**src/rtl/alu_issue_stage_pkg.sv**
```systemverilog
// Shared ISA definitions for the 19-bit CPU: widths, instruction field positions,
// opcode encoding and decode helpers used by the issue stage and its scoreboard.
package alu_issue_stage_pkg;

  localparam int DW    = 19;
  localparam int NREG  = 8;
  localparam int RW    = 3;
  localparam int OPW   = 5;
  localparam int IMM_W = 11;

  localparam int OP_LSB  = 14;
  localparam int RD_LSB  = 11;
  localparam int RS1_LSB = 8;
  localparam int RS2_LSB = 5;

  typedef enum logic [OPW-1:0] {
    OP_ADD   = 5'd0,
    OP_SUB   = 5'd1,
    OP_MUL   = 5'd2,
    OP_DIV   = 5'd3,
    OP_AND   = 5'd4,
    OP_OR    = 5'd5,
    OP_XOR   = 5'd6,
    OP_NOT   = 5'd7,
    OP_ENCRY = 5'd8,
    OP_DECRY = 5'd9,
    OP_IMMED = 5'd10
  } opcode_e;

  typedef struct packed {
    logic [OPW-1:0] ctrl;
    logic [DW-1:0]  in1;
    logic [DW-1:0]  in2;
    logic [RW-1:0]  rd;
  } issue_pkt_t;

  function automatic logic is_legal(input logic [OPW-1:0] op);
    return op <= OP_IMMED;
  endfunction

  function automatic logic uses_rs1(input logic [OPW-1:0] op);
    return is_legal(op) && (op != OP_IMMED);
  endfunction

  // Two-source ops are exactly the contiguous block ADD..XOR.
  function automatic logic uses_rs2(input logic [OPW-1:0] op);
    return op <= OP_XOR;
  endfunction

  function automatic logic [DW-1:0] zext_imm(input logic [DW-1:0] instr);
    return {{(DW-IMM_W){1'b0}}, instr[IMM_W-1:0]};
  endfunction

endpackage

```
**src/rtl/alu_issue_stage_if.sv**
```systemverilog
// Issue-packet channel from the decode/issue stage to the EX stage (valid/ready).
interface alu_issue_stage_if;
  import alu_issue_stage_pkg::*;

  logic           ex_valid;
  logic           ex_ready;
  logic [OPW-1:0] alu_ctrl;
  logic [DW-1:0]  in1;
  logic [DW-1:0]  in2;
  logic [RW-1:0]  ex_rd;

  modport master (output ex_valid, alu_ctrl, in1, in2, ex_rd, input ex_ready);
  modport slave  (input ex_valid, alu_ctrl, in1, in2, ex_rd, output ex_ready);

endinterface

```
**src/rtl/alu_issue_stage_scoreboard.sv**
```systemverilog
// Busy-bit scoreboard for in-flight destinations; answers the RAW hazard query
// for the instruction currently being decoded.
module alu_issue_stage_scoreboard
  import alu_issue_stage_pkg::*;
(
  input  logic          clk,
  input  logic          rst,
  input  logic          set_en,
  input  logic [RW-1:0] set_idx,
  input  logic          clr_en,
  input  logic [RW-1:0] clr_idx,
  input  logic          flush_en,
  input  logic [RW-1:0] flush_idx,
  input  logic [RW-1:0] rs1,
  input  logic [RW-1:0] rs2,
  input  logic          use1,
  input  logic          use2,
  output logic          hazard
);

  logic [NREG-1:0] busy;
  logic [NREG-1:0] busy_nxt;

  // Set is applied last so a new producer wins over a retiring one on the same register.
  always_comb begin
    busy_nxt = busy;
    if (clr_en)   busy_nxt[clr_idx]   = 1'b0;
    if (flush_en) busy_nxt[flush_idx] = 1'b0;
    if (set_en)   busy_nxt[set_idx]   = 1'b1;
  end

  always_ff @(posedge clk) begin
    if (rst) busy <= '0;
    else     busy <= busy_nxt;
  end

  // A same-cycle writeback to the source supplies the value through the bypass.
  always_comb begin
    hazard = (use1 && busy[rs1] && !(clr_en && (clr_idx == rs1))) ||
             (use2 && busy[rs2] && !(clr_en && (clr_idx == rs2)));
  end

endmodule

```
**src/rtl/alu_issue_stage.sv**
```systemverilog
// Decode/issue stage: decodes the fetched word, selects operands (register file or
// writeback bypass), stalls on RAW hazards and registers one issue packet for EX.
module alu_issue_stage
  import alu_issue_stage_pkg::*;
(
  input  logic              clk,
  input  logic              rst,
  input  logic              if_valid,
  input  logic [DW-1:0]     if_instr,
  output logic              if_ready,
  output logic [RW-1:0]     rf_rs1_addr,
  output logic [RW-1:0]     rf_rs2_addr,
  input  logic [DW-1:0]     rf_rs1_data,
  input  logic [DW-1:0]     rf_rs2_data,
  input  logic              wb_valid,
  input  logic [RW-1:0]     wb_rd,
  input  logic [DW-1:0]     wb_data,
  input  logic              flush,
  alu_issue_stage_if.master ex,
  output logic              illegal_op
);

  logic [OPW-1:0] op_p0;
  logic [RW-1:0]  rd_p0;
  logic           legal_p0;
  logic           use1_p0;
  logic           use2_p0;
  logic           byp1_p0;
  logic           byp2_p0;
  logic           hazard_p0;
  logic           out_free;
  logic           accept;
  issue_pkt_t     pkt_p0;

  issue_pkt_t     pkt_p1;
  logic           vld_p1;
  logic           ill_p1;

  // ---- p0: decode, operand select, hazard check ----
  assign op_p0       = if_instr[OP_LSB+OPW-1:OP_LSB];
  assign rd_p0       = if_instr[RD_LSB+RW-1:RD_LSB];
  assign rf_rs1_addr = if_instr[RS1_LSB+RW-1:RS1_LSB];
  assign rf_rs2_addr = if_instr[RS2_LSB+RW-1:RS2_LSB];

  assign legal_p0 = is_legal(op_p0);
  assign use1_p0  = uses_rs1(op_p0);
  assign use2_p0  = uses_rs2(op_p0);
  assign byp1_p0  = wb_valid && (wb_rd == rf_rs1_addr);
  assign byp2_p0  = wb_valid && (wb_rd == rf_rs2_addr);

  always_comb begin
    pkt_p0.ctrl = op_p0;
    pkt_p0.rd   = rd_p0;
    pkt_p0.in1  = byp1_p0 ? wb_data : rf_rs1_data;
    if (op_p0 == OP_IMMED) pkt_p0.in2 = zext_imm(if_instr);
    else                   pkt_p0.in2 = byp2_p0 ? wb_data : rf_rs2_data;
  end

  assign out_free = !vld_p1 || ex.ex_ready;
  assign if_ready = out_free && !hazard_p0 && !flush;
  assign accept   = if_valid && if_ready;

  alu_issue_stage_scoreboard u_scoreboard (
    .clk      (clk),
    .rst      (rst),
    .set_en   (accept && legal_p0),
    .set_idx  (rd_p0),
    .clr_en   (wb_valid),
    .clr_idx  (wb_rd),
    .flush_en (flush && vld_p1),
    .flush_idx(pkt_p1.rd),
    .rs1      (rf_rs1_addr),
    .rs2      (rf_rs2_addr),
    .use1     (use1_p0),
    .use2     (use2_p0),
    .hazard   (hazard_p0)
  );

  // ---- p1: issue register toward EX ----
  // Illegal words are consumed but leave a bubble; the payload only moves on a legal accept.
  always_ff @(posedge clk) begin
    if (rst) begin
      vld_p1 <= 1'b0;
      ill_p1 <= 1'b0;
      pkt_p1 <= '0;
    end else begin
      ill_p1 <= accept && !legal_p0;
      if (flush) begin
        vld_p1 <= 1'b0;
      end else if (out_free) begin
        vld_p1 <= accept && legal_p0;
        if (accept && legal_p0) pkt_p1 <= pkt_p0;
      end
    end
  end

  assign ex.ex_valid = vld_p1;
  assign ex.alu_ctrl = pkt_p1.ctrl;
  assign ex.in1      = pkt_p1.in1;
  assign ex.in2      = pkt_p1.in2;
  assign ex.ex_rd    = pkt_p1.rd;
  assign illegal_op  = ill_p1;

endmodule
```
**src/flat_wrapper.sv**
```systemverilog
// flat-port wrapper written by rule: the top's interface ports become plain ports
module alu_issue_stage_flat import alu_issue_stage_pkg::*;
  (clk, rst, if_valid, if_instr, if_ready, rf_rs1_addr, rf_rs2_addr, rf_rs1_data, rf_rs2_data, wb_valid, wb_rd, wb_data, flush, illegal_op, ex_ex_valid, ex_alu_ctrl, ex_in1, ex_in2, ex_ex_rd, ex_ex_ready);
  alu_issue_stage_if ex_i ();
  input  logic clk;
  input  logic rst;
  input  logic if_valid;
  input  logic [DW-1:0] if_instr;
  output logic if_ready;
  output logic [RW-1:0] rf_rs1_addr;
  output logic [RW-1:0] rf_rs2_addr;
  input  logic [DW-1:0] rf_rs1_data;
  input  logic [DW-1:0] rf_rs2_data;
  input  logic wb_valid;
  input  logic [RW-1:0] wb_rd;
  input  logic [DW-1:0] wb_data;
  input  logic flush;
  output logic illegal_op;
  output wire logic [$bits(ex_i.ex_valid)-1:0] ex_ex_valid;
  output wire logic [$bits(ex_i.alu_ctrl)-1:0] ex_alu_ctrl;
  output wire logic [$bits(ex_i.in1)-1:0] ex_in1;
  output wire logic [$bits(ex_i.in2)-1:0] ex_in2;
  output wire logic [$bits(ex_i.ex_rd)-1:0] ex_ex_rd;
  input wire logic [$bits(ex_i.ex_ready)-1:0] ex_ex_ready;
  assign ex_ex_valid = ex_i.ex_valid;
  assign ex_alu_ctrl = ex_i.alu_ctrl;
  assign ex_in1 = ex_i.in1;
  assign ex_in2 = ex_i.in2;
  assign ex_ex_rd = ex_i.ex_rd;
  assign ex_i.ex_ready = ex_ex_ready;
  alu_issue_stage u_core (.clk(clk), .rst(rst), .if_valid(if_valid), .if_instr(if_instr), .if_ready(if_ready), .rf_rs1_addr(rf_rs1_addr), .rf_rs2_addr(rf_rs2_addr), .rf_rs1_data(rf_rs1_data), .rf_rs2_data(rf_rs2_data), .wb_valid(wb_valid), .wb_rd(wb_rd), .wb_data(wb_data), .flush(flush), .ex(ex_i), .illegal_op(illegal_op));
endmodule
```
**config.mk**
```make
export PLATFORM = ihp-sg13g2
export DESIGN_NAME = alu_issue_stage_flat
export DESIGN_NICKNAME = d
export VERILOG_FILES = /design/src/rtl/alu_issue_stage_pkg.sv /design/src/rtl/alu_issue_stage_if.sv /design/src/rtl/alu_issue_stage_scoreboard.sv /design/src/rtl/alu_issue_stage.sv /design/src/flat_wrapper.sv
export SDC_FILE = /design/constraint.sdc
export NUM_CORES = 1
export LEC_CHECK = 0
export BUFFER_PORTS_ARGS = -buffer_cell sg13g2_buf_2
export CAP_MARGIN = 20
export CORE_MARGIN = 20
export CORE_UTILIZATION = 45
export CTS_BUF_LIST = sg13g2_buf_4 sg13g2_buf_8
export DETAILED_ROUTE_END_ITERATION = 12
export PLACE_DENSITY = 0.81
export SETUP_SLACK_MARGIN = 0.15
export SYNTH_ARGS = -nofsm -noshare
export SYNTH_HDL_FRONTEND = slang
export SYNTH_SLANG_ARGS = --single-unit
export TNS_END_PERCENT = 20
```
**constraint.sdc**
```tcl
create_clock -name clk -period 3.7 [get_ports clk]
set_input_delay 0.185 -clock clk [delete_from_list [all_inputs] [get_ports clk]]
set_output_delay 0.185 -clock clk [all_outputs]
set_load 0.005 [all_outputs]
```
Word-level counts from Yosys, hierarchy flattened
Index checks and enable logic that the tools add are counted.
W data, S select, Z words.
{"block": "classes", "order_cmp": 10, "n_eq_ne": 4, "muxes": 16, "bitwise_logic": 6, "reduce_logical": 26}
{"op": "$mux W19", "n": 3}
{"op": "$mux W8", "n": 3}
{"op": "$lt A3 B4 Y1 const B", "n": 5}
{"op": "$and A8 B8 Y8", "n": 2}
{"op": "$logic_and A1 B1 Y1", "n": 16}
{"op": "$not A8 Y8", "n": 2}
{"op": "$demux W1 S3", "n": 3}
{"op": "$ge A3 B1 Y1 const B", "n": 3}
{"op": "$or A8 B8 Y8", "n": 1}
{"op": "$bmux W1 S3", "n": 2}
{"op": "$eq A3 B3 Y1", "n": 2}
{"op": "$logic_not A1 Y1", "n": 6}
{"op": "$eq A5 B4 Y1 const B", "n": 1}
{"op": "$le A5 B3 Y1 const B", "n": 1}
{"op": "$le A5 B4 Y1 const B", "n": 1}
{"op": "$mux W1", "n": 5}
{"op": "$ne A5 B4 Y1 const B", "n": 1}
{"op": "$reduce_and A3 Y1", "n": 1}
{"op": "$logic_or A1 B1 Y1", "n": 2}
{"op": "$reduce_or A2 Y1", "n": 1}
{"op": "$not A1 Y1", "n": 1}
{"block": "totals", "ff_bits": 56, "input_bits": 85, "out_inout_bits": 55, "wordCells": 69}

Logic depth before layout (Yosys ltp)
Gate-level depths: netlist of the first run.
{"block": "logic_depth", "ltp_word": 11, "depth_mapped": 10, "ltp_nobuf": 6}

Cells and area by module
From an unflattened synthesis of the first run, not the netlist that was laid out.
{"block": "unflattened", "hier_cells": 355, "area_unflattened_um2": 5902.9}
{"module": "alu_issue_stage", "n_inst": 1, "cells_each": 270, "area_each_um2": 4700.4, "seq_area_each_um2": 2351.5}
{"module": "alu_issue_stage_scoreboard", "n_inst": 1, "cells_each": 85, "area_each_um2": 1202.5, "seq_area_each_um2": 391.9}

Least setup slack after synthesis of the first run
Ideal clock, no wire load.
{"block": "synth_path", "path_type": "input port to flip-flop", "startpoint": "input if_instr[5]", "endpoint": "register u_core.pkt_p1 (netlist bit u_core.ex.alu_ctrl[0])", "setup_ns": 0.118, "arrival_ns": 1.238, "t_required_ns": 3.582, "slack_ns": 2.344, "path_stages": 10, "n_path_buf": 4, "cell_sequence": "buf_4 -> mux2_1 -> or3_1 -> and4_1 -> a221oi_1 -> buf_2 -> nand2_1 -> buf_4 -> buf_8 -> mux2_1"}
{"block": "synth_via", "elab_chain_cells": 11}
{"element": "start, declared", "line": "flat_wrapper.sv:8", "rtl": "input logic [DW-1:0] if_instr;"}
{"element": "$bmux W1 S3 / $eq A3 B3 Y1 (equally long branches)", "line": "alu_issue_stage_scoreboard.sv:40", "rtl": "(use2 && busy[rs2] && !(clr_en && (clr_idx == rs2)));"}
{"element": "$mux W1 (not written as such) / $logic_and A1 B1 Y1 (equally long branches)", "line": "alu_issue_stage_scoreboard.sv:40"}
{"element": "$logic_and A1 B1 Y1 / $logic_not A1 Y1 (equally long branches)", "line": "alu_issue_stage_scoreboard.sv:40"}
{"element": "$logic_and A1 B1 Y1 *", "line": "alu_issue_stage_scoreboard.sv:40"}
{"element": "$logic_or A1 B1 Y1 *", "line": "alu_issue_stage_scoreboard.sv:39", "rtl": "hazard = (use1 && busy[rs1] && !(clr_en && (clr_idx == rs1))) ||"}
{"element": "$logic_not A1 Y1 *", "line": "alu_issue_stage.sv:60", "rtl": "assign if_ready = out_free && !hazard_p0 && !flush;"}
{"element": "$logic_and A1 B1 Y1 * (2 in series)", "line": "alu_issue_stage.sv:60"}
{"element": "named net if_ready", "line": "flat_wrapper.sv:9", "rtl": "output logic if_ready;"}
{"element": "$logic_and A1 B1 Y1 *", "line": "alu_issue_stage.sv:61", "rtl": "assign accept = if_valid && if_ready;"}
{"element": "$logic_and A1 B1 Y1 *", "line": "alu_issue_stage.sv:92", "rtl": "if (accept && legal_p0) pkt_p1 <= pkt_p0;"}
{"element": "$reduce_and A3 Y1 (no line) *"}
{"element": "end signal, assigned", "line": "alu_issue_stage.sv:92"}
{"element": "end, declared", "line": "alu_issue_stage.sv:35", "rtl": "issue_pkt_t pkt_p1;"}
Mark *: on every way through the listed nets, which the timed path passes. The rest lies on a longest branch. The select of a mux whose other input is x is not followed.
A chain may end at the register's enable or synchronous reset.

Final worst setup path of the first run
{"block": "layout_path", "startpoint": "input if_instr[9]", "endpoint": "register u_core.pkt_p1 (netlist bit u_core.ex.in1[11])"}
{"block": "layout_via", "elab_chain_cells": 11}
{"element": "$bmux W1 S3 / $eq A3 B3 Y1 (equally long branches)", "line": "alu_issue_stage_scoreboard.sv:39, alu_issue_stage.sv:48"}
{"element": "$mux W1 (not written as such) / $logic_and A1 B1 Y1 (equally long branches)", "line": "alu_issue_stage_scoreboard.sv:39, alu_issue_stage.sv:48"}
{"element": "$logic_and A1 B1 Y1 / $logic_not A1 Y1 (equally long branches)", "line": "alu_issue_stage_scoreboard.sv:39"}
{"element": "$logic_and A1 B1 Y1", "line": "alu_issue_stage_scoreboard.sv:39"}
{"element": "$logic_or A1 B1 Y1", "line": "alu_issue_stage_scoreboard.sv:39"}
{"element": "$logic_not A1 Y1", "line": "alu_issue_stage.sv:60"}
{"element": "$logic_and A1 B1 Y1 (2 in series)", "line": "alu_issue_stage.sv:60"}
{"element": "$logic_and A1 B1 Y1", "line": "alu_issue_stage.sv:61"}
{"element": "$logic_and A1 B1 Y1", "line": "alu_issue_stage.sv:92"}
{"element": "$reduce_and A3 Y1 (no line)"}
Parallel ways exist; a longest one is shown, timed or not. The select of a mux whose other input is x is not followed.

==> impl_metrics.py, run 1 <==
metrics = {
    "floorplanning": {
        "core_region_area_mm2": 0.0142,
        "die_h_um": 162,
        "ios": 140,
        "rows": 31,
        "dieArea_mm2": 0.0261,
        "taps": 0,
        "initial_utilization": 0.468,
        "die_w_um": 162,
    },
    "detailed_routing": {
        "drtIter0Drc": 166,
        "post_drt_wl_per_cell_um": 27.3,
        "wl_mm": 16.0,
        "drt.antenna.violating_nets": 0,
        "vias_per_cell": 5.44,
        "drc_errors": 0,
        "dr.pass1.iters": 4,
        "vias": 3191,
    },
    "global_routing": {
        "antenna_found_initial": 0,
        "grt_usage": 0.0825,
        "grt_max_degree": 9,
        "grt_pass1_wl_mm": 24.0,
        "grt-ovfl-total": 0,
        "grt_pass1_vias": 3372,
    },
    "setup_path": {
        "r2r_cells": 9,
        "r2r_start": "u_core.u_scoreboard.busy[0]",
        "timing.rr.end": "u_core.ex.in1[11]",
        "start_kind": "input pin",
        "r2r_slack_ps": 1700,
        "end_kind": "flop",
        "startpoint": "if_instr[9]",
        "crit_path_max_fanout": 8,
        "criticalPathCategory": "input pin to flop",
        "cp.arrival_ps": 2600,
        "crit_end": "u_core.ex.in1[11]",
        "cp.required_ps": 3820,
    },
    "clocking": {
        "cts_setup_buffers": 0,
        "cts-root-buf": "buf_4",
        "cts_buffers": 9,
        "cts_hold_buf": 0,
        "tritoncts": "built",
        "clk_latency_ps": 240,
        "cts_max_level": 3,
        "clk_pin_slew_ps": 50,
        "cts_buffer_depth": 2,
        "cts_sinks": 56,
        "ctsResizeCount": 0,
    },
    "logic_synthesis": {
        "synth_cells": 390,
        "ys_types": 29,
        "yosysTopAreaCellShare": 0.412,
        "mappedNetlistArea_mm2": 0.00666,
        "ys_ff_latch": 56,
        "synth_seq_area_share": 0.412,
        "synth.most_common_cell": "mux2_1",
        "synthTopCellsByArea": "dfrbpq_1, mux2_1, nor2b_1",
        "ys_top_cells_by_count": "mux2_1, dfrbpq_1, nor2b_1, and2_1, nor2_1",
        "synth_largest_area_cell": "dfrbpq_1",
        "synth_warnings": 1,
        "avgSynthCellArea_um2": 17.1,
        "ys.flop_type": "dfrbpq_1",
    },
    "timing": {
        "fin_hold_ws_ps": 152,
        "grt_setup_unrepaired": "no",
        "fmax_ghz": 0.402,
        "worst_pin_slew_ps": 695,
        "finalSetupViolCount": 0,
        "relSlewSlack": 0.723,
        "clock_skew_ps": 6.41,
        "period_share": 0.672,
        "hold_viol_final": 0,
        "tns_ps": 0,
        "fin_crit_ps": 2480,
        "fanout_violations": 0,
        "maxSlewViolCount": 0,
    },
    "power": {
        "powerDensity_mw_per_mm2": 148,
        "ir_drop_v": 0.00357,
        "p_leak_nw": 416,
    },
    "hold_path": {
        "min_path_cells": 3,
        "min_path_type": "input pin to flop",
    },
    "outcome": {
        "status": "completed",
    },
    "cells_and_area": {
        "syn2layout_area_growth_pct": 24.3,
        "final_nets": 674,
        "antenna_cells": 0,
        "drive_gt1_frac": 0.252,
        "instances_no_fill": 587,
    },
    "flow_run": {
        "max-cap-violations": 0,
    },
    "place": {
        "hpwlAfterDp_mm": 13.6,
        "gp_congestion": 0.584,
        "portBuffers": 139,
        "dp.cells": 578,
    },
}
## how the worst min path moves through the flow
stage	endpoint	startpoint
2_1_floorplan	u_core.ex.alu_ctrl[4]	u_core.ex.alu_ctrl[4]
3_3_place_gp	u_core.ex.alu_ctrl[4]	u_core.ex.alu_ctrl[4]
3_5_place_dp	u_core.ex.alu_ctrl[4]	u_core.ex.alu_ctrl[4]
4_1_cts	u_core.ex.ex_valid	flush
5_1_grt	u_core.ex.ex_valid	flush
6_report	u_core.ex.ex_valid	flush
## metal layers
layer,global-route usage,up-vias,wire (um)
Metal1,-,1697,-
Metal2,0.209,1430,8290
Metal3,0.131,64,7330
Metal4,0,0,406
Metal5,0,-,0
## worst max-delay path, stage by stage
cell and delay (ps):
buf_2 110, xnor2_1 110, nand4_1 590, and4_1 250
a221oi_1 280, nand2_1 300, buf_1 210, buf_1 190
buf_1 190, mux2_1 170
## kinds of logic after synthesis
group,after synthesis,share of synthesized area
flip-flops,56,0.412
AO/OA/AOI/OAI,35,0.0504
XOR/XNOR,6,0.0131
AND/OR/NAND/NOR,162,0.219
other,1,0.00109
buffers and inverters,44,0.0646
multiplexers,86,0.240
## per-stage QoR
| stage | util | worst slack [ps] | total power [mW] | area, um^2 |
|---|---|---|---|---|
| 2_1_floorplan | - | 2340 | 0.955 | 7060 |
| 5_1_grt | 0.582 | 996 | 1.27 | 8280 |
| 3_5_place_dp | 0.573 | 978 | 1.02 | 8150 |
| 4_1_cts | 0.582 | 1230 | 1.23 | 8280 |
| 3_3_place_gp | 0.573 | 1170 | 1.02 | 8150 |
| 6_report | 0.582 | 1220 | 1.23 | 8280 |
## registers in the layout, indices dropped and copies added, names as in the netlist
register and cells:
u_core.ex.ex_rd 3, u_core.ex.ex_valid 1, u_core.ex.in2 19, u_core.u_scoreboard.busy 8, u_core.ex.in1 19, u_core.ex.alu_ctrl 5, u_core.illegal_op 1
## power by group
group	switching (mW)	internal (mW)
Clock	0.128	0.0899
Combinational	0.0776	0.0916
Sequential	0.00538	0.835
## placed cells by master, fill, tap and decap left out, types with 5 or more instances in the layout
cell type  instances
buf_2            139
mux2_1            84
dfrbpq_1          56
tiehi             56
nor2b_1           51
and2_1            30
buf_1             29
nor2_1            27
o21ai_1           25
nand2_1           14
inv_1              9
buf_4              9
nand4_1            8
nand2b_1           8
xnor2_1            6
a21oi_1            6
nand3_1            5
## cell type report
class / count / area (um^2)
tie cells: 56 / 406
multi-input cells: 289 / 3480
clock buffers: 9 / 131
fillers: 778 / 5950
repair buffers: 168 / 1470
inverters: 9 / 49.0
flip-flops and latches: 56 / 2740
(Power assumes the default switching activity.)
==> run 2: changes to the inputs <==
- clock period: 3.7 -> 2.4 ns (I/O delays scaled with it)
==> run 2 against run 1 <==
Design area grew 0.72%. Non-clock buffer count up 7. Global-route usage is essentially flat. Largest cell class unchanged. Power grew 54%. Worst hold slack got worse by 71 ps. Sequential cell count unchanged. Setup slack worse by 430 ps. Combinational power up 55%. Via count is 0.22% higher. First-iteration DRC count increased by 2.4%.
==> impl_metrics.py, run 2 (same netlist as run 1, synthesis figures left out) <==
metrics = {
    "outcome": {
        "status": "completed",
    },
    "detailed_routing": {
        "wl_metal3_mm": 7.35,
        "vias": 3198,
        "drt-metal2-wl_mm": 8.29,
        "wl_mm": 15.9,
        "drt.antenna.violating_nets": 0,
        "wl_metal4_um": 306,
        "drc_errors": 0,
        "dr.pass1.iters": 4,
        "vias_per_cell": 5.38,
        "post_drt_wl_per_cell_um": 26.8,
        "drtIter0Drc": 170,
    },
    "floorplanning": {
        "rows": 31,
        "initial_utilization": 0.468,
        "die_h_um": 162,
        "core_region_area_mm2": 0.0142,
        "taps": 0,
        "ios": 140,
        "dieArea_mm2": 0.0261,
        "die_w_um": 162,
    },
    "clocking": {
        "cts_buffers": 9,
        "cts_max_level": 3,
        "tritoncts": "built",
        "clk_latency_ps": 240,
        "cts-root-buf": "buf_4",
        "cts_hold_buf": 0,
        "clk_pin_slew_ps": 50,
        "cts_setup_buffers": 0,
        "ctsResizeCount": 0,
        "cts_buffer_depth": 2,
        "cts_sinks": 56,
    },
    "place": {
        "hpwlAfterDp_mm": 13.5,
        "gp_congestion": 0.585,
        "portBuffers": 139,
    },
    "global_routing": {
        "gr-usage-metal3": 0.135,
        "busiest_layer": "Metal2",
        "grt_usage": 0.0820,
        "globalRoutemetal2Util": 0.201,
        "grt-ovfl-total": 0,
        "grt_max_degree": 9,
        "grt_pass1_wl_mm": 23.6,
        "grt_pass1_vias": 3387,
        "use_metal4": 0,
        "antenna_found_initial": 0,
    },
    "timing": {
        "grt_setup_unrepaired": "no",
        "maxSlewViolCount": 0,
        "clock_skew_ps": 6.77,
        "hold_viol_final": 0,
        "relSlewSlack": 0.871,
        "finalSetupViolCount": 0,
        "fanout_violations": 0,
        "fin_crit_ps": 1620,
        "period_share": 0.673,
        "worst_pin_slew_ps": 322,
        "tns_ps": 0,
        "fin_hold_ws_ps": 81.8,
        "fmax_ghz": 0.619,
    },
    "setup_path": {
        "crit_slowest_cell": "dfrbpq_1",
        "cp.arrival_ps": 1740,
        "slowest_delay_ps": 210,
        "r2r_start": "u_core.u_scoreboard.busy[0]",
        "cp_num_buf_inv": 3,
        "timing.rr.end": "u_core.ex.in1[8]",
        "crit_top_cell": "buf_1",
        "cp.required_ps": 2520,
        "r2r_cells": 9,
        "criticalPathCategory": "flop to flop",
        "cp_top_family": "buffers and inverters",
        "r2r_slack_ps": 780,
        "crit_path_max_fanout": 6,
        "end_kind": "flop",
        "path_cells": "mux2_1 > or3_1 > and4_1 > a221oi_1 > buf_1 > nand2_1 > buf_1 > buf_1 > mux2_1",
        "start_kind": "flop",
    },
    "power": {
        "p_clk_frac": 0.176,
        "swShare": 0.170,
        "p_sw_mw": 0.321,
        "power_frac_comb": 0.138,
        "internal-power_mw": 1.57,
        "ir_drop_v": 0.00332,
        "p_leak_nw": 408,
        "powerDensity_mw_per_mm2": 227,
        "p_seq_frac": 0.685,
    },
    "hold_path": {
        "min_path_type": "input pin to flop",
        "min_path_cells": 3,
        "hold_start": "flush",
        "hold_path_end": "u_core.ex.ex_valid",
    },
    "cells_and_area": {
        "antenna_cells": 0,
        "drive_gt1_frac": 0.253,
        "layout_common_cells": "buf_2, mux2_1, dfrbpq_1, tiehi, nor2b_1",
        "syn2layout_area_growth_pct": 25.2,
        "layout_commonest_cell": "buf_2",
        "final_nets": 681,
    },
    "flow_run": {
        "max-cap-violations": 0,
    },
}
==> run 2: how the worst max path moves through the flow <==
stage / startpoint / endpoint / slack (ps) / cells past startpoint
floorplan: if_instr[5] / u_core.ex.in1[11] / 1110 / 10
global placement: if_instr[5] / u_core.ex.in1[6] / 680 / 11
detailed placement: if_instr[5] / u_core.ex.in1[8] / 570 / 11
CTS: u_core.u_scoreboard.busy[0] / u_core.ex.in1[8] / 790 / 9
global route: u_core.u_scoreboard.busy[7] / u_core.ex.in1[8] / 660 / 9
finish: u_core.u_scoreboard.busy[0] / u_core.ex.in1[8] / 780 / 9
==> run 2: per-layer routing <==
metal,up-vias,part of all wire
Metal1,1715,-
Metal3,62,0.46
Metal2,1421,0.52
Metal5,-,0
Metal4,0,0.019
==> run 2: power by group through the flow <==
stage / Combinational (mW) / Sequential, mW / Clock, mW
2_1_floorplan: 0.160 / 1.31 / 0
3_3_place_gp: 0.254 / 1.31 / 0
3_5_place_dp: 0.259 / 1.31 / 0
4_1_cts: 0.261 / 1.29 / 0.346
5_1_grt: 0.286 / 1.29 / 0.380
6_report: 0.262 / 1.29 / 0.333
==> run 2: tightest hold or removal path: cells and delay by family <==
kind | cells | cell delay [ps]
AO/OA/AOI/OAI | 1 | 30
buffers and inverters | 1 | 70
AND/OR/NAND/NOR | 1 | 70
==> run 2: final cells by class <==
cell class	count	area (um^2)
clock buffers	9	131
fillers	814	5890
inverters	9	49.0
multi-input cells	289	3480
flip-flops and latches	56	2740
tie cells	56	406
repair buffers	175	1530
==> run 2: metrics by stage <==
stage	utilization	total power [mW]	area [um^2]	setup slack (ps)	std cells
after floorplan	-	1.47	7060	1110	445
after global placement	0.577	1.57	8210	679	585
after detailed placement	0.577	1.57	8210	566	585
after CTS	0.586	1.90	8340	787	594
final	0.586	1.89	8340	784	594
after global routing	0.586	1.96	8340	661	594
==> run 3: changes to the inputs <==
- clock period: 2.4 -> 1.5 ns (I/O delays scaled with it)
==> run 3 against run 2 <==
Largest cell class unchanged. Highest routed layer unchanged. Critical endpoint is now u_core.ex.in1[12]. Setup slack worse by 630 ps. Critical path depth is 1 lower. Clock skew shrank 0.83 ps.
==> impl_metrics.py, run 3 (same netlist as run 1, synthesis figures left out) <==
metrics = {
    "outcome": {
        "status": "completed",
    },
    "cells_and_area": {
        "layout_common_cells": "buf_2, mux2_1, tiehi",
        "final_nets": 684,
        "instances_no_fill": 597,
        "final_cell_area_mm2": 0.00843,
        "syn2layout_area_growth_pct": 26.6,
        "drive_gt1_frac": 0.266,
        "layout_commonest_cell": "buf_2",
        "fill_cells": 807,
        "antenna_cells": 0,
    },
    "timing": {
        "fanout_violations": 0,
        "hold_viol_final": 0,
        "fin_crit_ps": 1340,
        "clock_skew_ps": 5.93,
        "tns_ps": 0,
        "grt_setup_unrepaired": "yes",
        "worst_pin_slew_ps": 310,
        "period_share": 0.895,
        "layout_setup_ws_ps": 157,
        "finalSetupViolCount": 0,
        "maxSlewViolCount": 0,
        "relSlewSlack": 0.876,
        "fmax_ghz": 0.745,
    },
    "detailed_routing": {
        "drt.antenna.violating_nets": 0,
        "wl_mm": 16.0,
        "drtIter0Drc": 125,
        "drc_errors": 0,
        "vias_per_cell": 5.30,
        "post_drt_wl_per_cell_um": 26.7,
        "dr.pass1.iters": 4,
        "vias": 3164,
    },
    "global_routing": {
        "gr-usage-metal3": 0.130,
        "busiest_layer": "Metal2",
        "grt_max_degree": 9,
        "grt_pass1_vias": 3339,
        "antenna_found_initial": 0,
        "grt-ovfl-total": 0,
        "globalRoutemetal2Util": 0.205,
        "grt_pass1_wl_mm": 23.8,
        "grt_usage": 0.0818,
        "use_metal4": 0.000349,
    },
    "place": {
        "dp.cells": 586,
        "portBuffers": 139,
        "gp_congestion": 0.578,
        "hpwlAfterDp_mm": 13.4,
        "placed_cell_area_mm2": 0.00825,
        "place_ws_ps": 4.29,
    },
    "clocking": {
        "clk_latency_ps": 240,
        "cts_hold_buf": 0,
        "cts_buffer_depth": 2,
        "cts-root-buf": "buf_4",
        "tritoncts": "built",
        "cts_max_level": 3,
        "cts_buffers": 9,
        "cts_sinks": 56,
        "clk_pin_slew_ps": 50,
    },
    "setup_path": {
        "cp.depth": 8,
        "cp_num_buf_inv": 2,
        "crit_path_max_fanout": 8,
        "cp.required_ps": 1620,
        "path_cells": "mux2_1 > or3_1 > and4_1 > a221oi_1 > nand2_2 > buf_8 > buf_4 > mux2_1",
        "crit_top_cell": "mux2_1",
        "criticalPathCategory": "flop to flop",
        "end_kind": "flop",
        "cp_top_family": "simple AND/OR/NAND/NOR gates",
        "start_kind": "flop",
        "slowest_delay_ps": 200,
        "cp.arrival_ps": 1460,
        "crit_slowest_cell": "dfrbpq_2",
        "r2r_cells": 8,
    },
    "floorplanning": {
        "die_w_um": 162,
        "initial_utilization": 0.468,
        "rows": 31,
        "ios": 140,
        "core_region_area_mm2": 0.0142,
        "taps": 0,
        "dieArea_mm2": 0.0261,
        "die_h_um": 162,
    },
    "power": {
        "p_leak_nw": 404,
        "ir_drop_v": 0.00414,
        "powerDensity_mw_per_mm2": 359,
    },
    "hold_path": {
        "min_path_type": "input pin to flop",
        "min_path_cells": 3,
    },
    "flow_run": {
        "max-cap-violations": 0,
    },
}
## run 3: changes by cell type in the layout (fill, tap and decap cells not counted), moves of 2 or more
cell | before | now
dfrbpq_2 | 0 | 2
buf_1 | 34 | 31
buf_4 | 10 | 14
buf_8 | 0 | 2
dfrbpq_1 | 56 | 54
## run 3: final timing paths
kind,startpoint,slack (ps),endpoint
worst min-delay path,if_instr[11],40,u_core.u_scoreboard.busy[1]
worst max-delay path,u_core.u_scoreboard.busy[1],160,u_core.ex.in1[12]
worst min register to register,u_core.ex.alu_ctrl[4],290,u_core.ex.alu_ctrl[4]
worst max register to register,u_core.u_scoreboard.busy[1],160,u_core.ex.in1[12]
## run 3: what timing repair did
item	in CTS	in global routing
setup endpoints to repair	40	44
pin swaps	2	4
setup buffers	0	2
gates cloned	0	0
gates resized for setup	2	7
endpoints found under the hold margin	0	0
## run 3: where the power goes
part | switching, mW | internal (mW) | total [mW]
Clock | 0.308 | 0.222 | 0.530
Sequential | 0.0131 | 2.06 | 2.07
Combinational | 0.193 | 0.235 | 0.428
Total | 0.514 | 2.52 | 3.03
## run 3: metal layers
layer   routed length, um  share of wire
Metal5                  0              0
Metal4                425          0.027
Metal2               8240           0.52
Metal3               7290           0.46
## run 3: cell type report
cell class	instances	area, um^2	share of cell area
Sequential cell	56	2750	0.326
Inverter	9	49.0	0.00581
Clock buffer	9	131	0.0155
Tie cell	56	406	0.0482
Timing Repair Buffer	178	1610	0.192
Multi-Input combinational cell	289	3480	0.413
## run 3: worst reg2reg max path, stage by stage, from the launching register on
cell	delay, ps
dfrbpq_2	200
mux2_1	130
or3_1	130
and4_1	80
a221oi_1	190
nand2_2	130
buf_8	110
buf_4	110
mux2_1	140
## run 3: stage by stage
stage | power [mW] | utilization | hold WS (ps)
finish | 3.03 | 0.593 | 42.1
global route | 3.14 | 0.593 | 27.7
CTS | 3.05 | 0.589 | 28.9
detailed placement | 2.52 | 0.579 | 282
global placement | 2.51 | 0.579 | 271
floorplan | 2.35 | - | 180
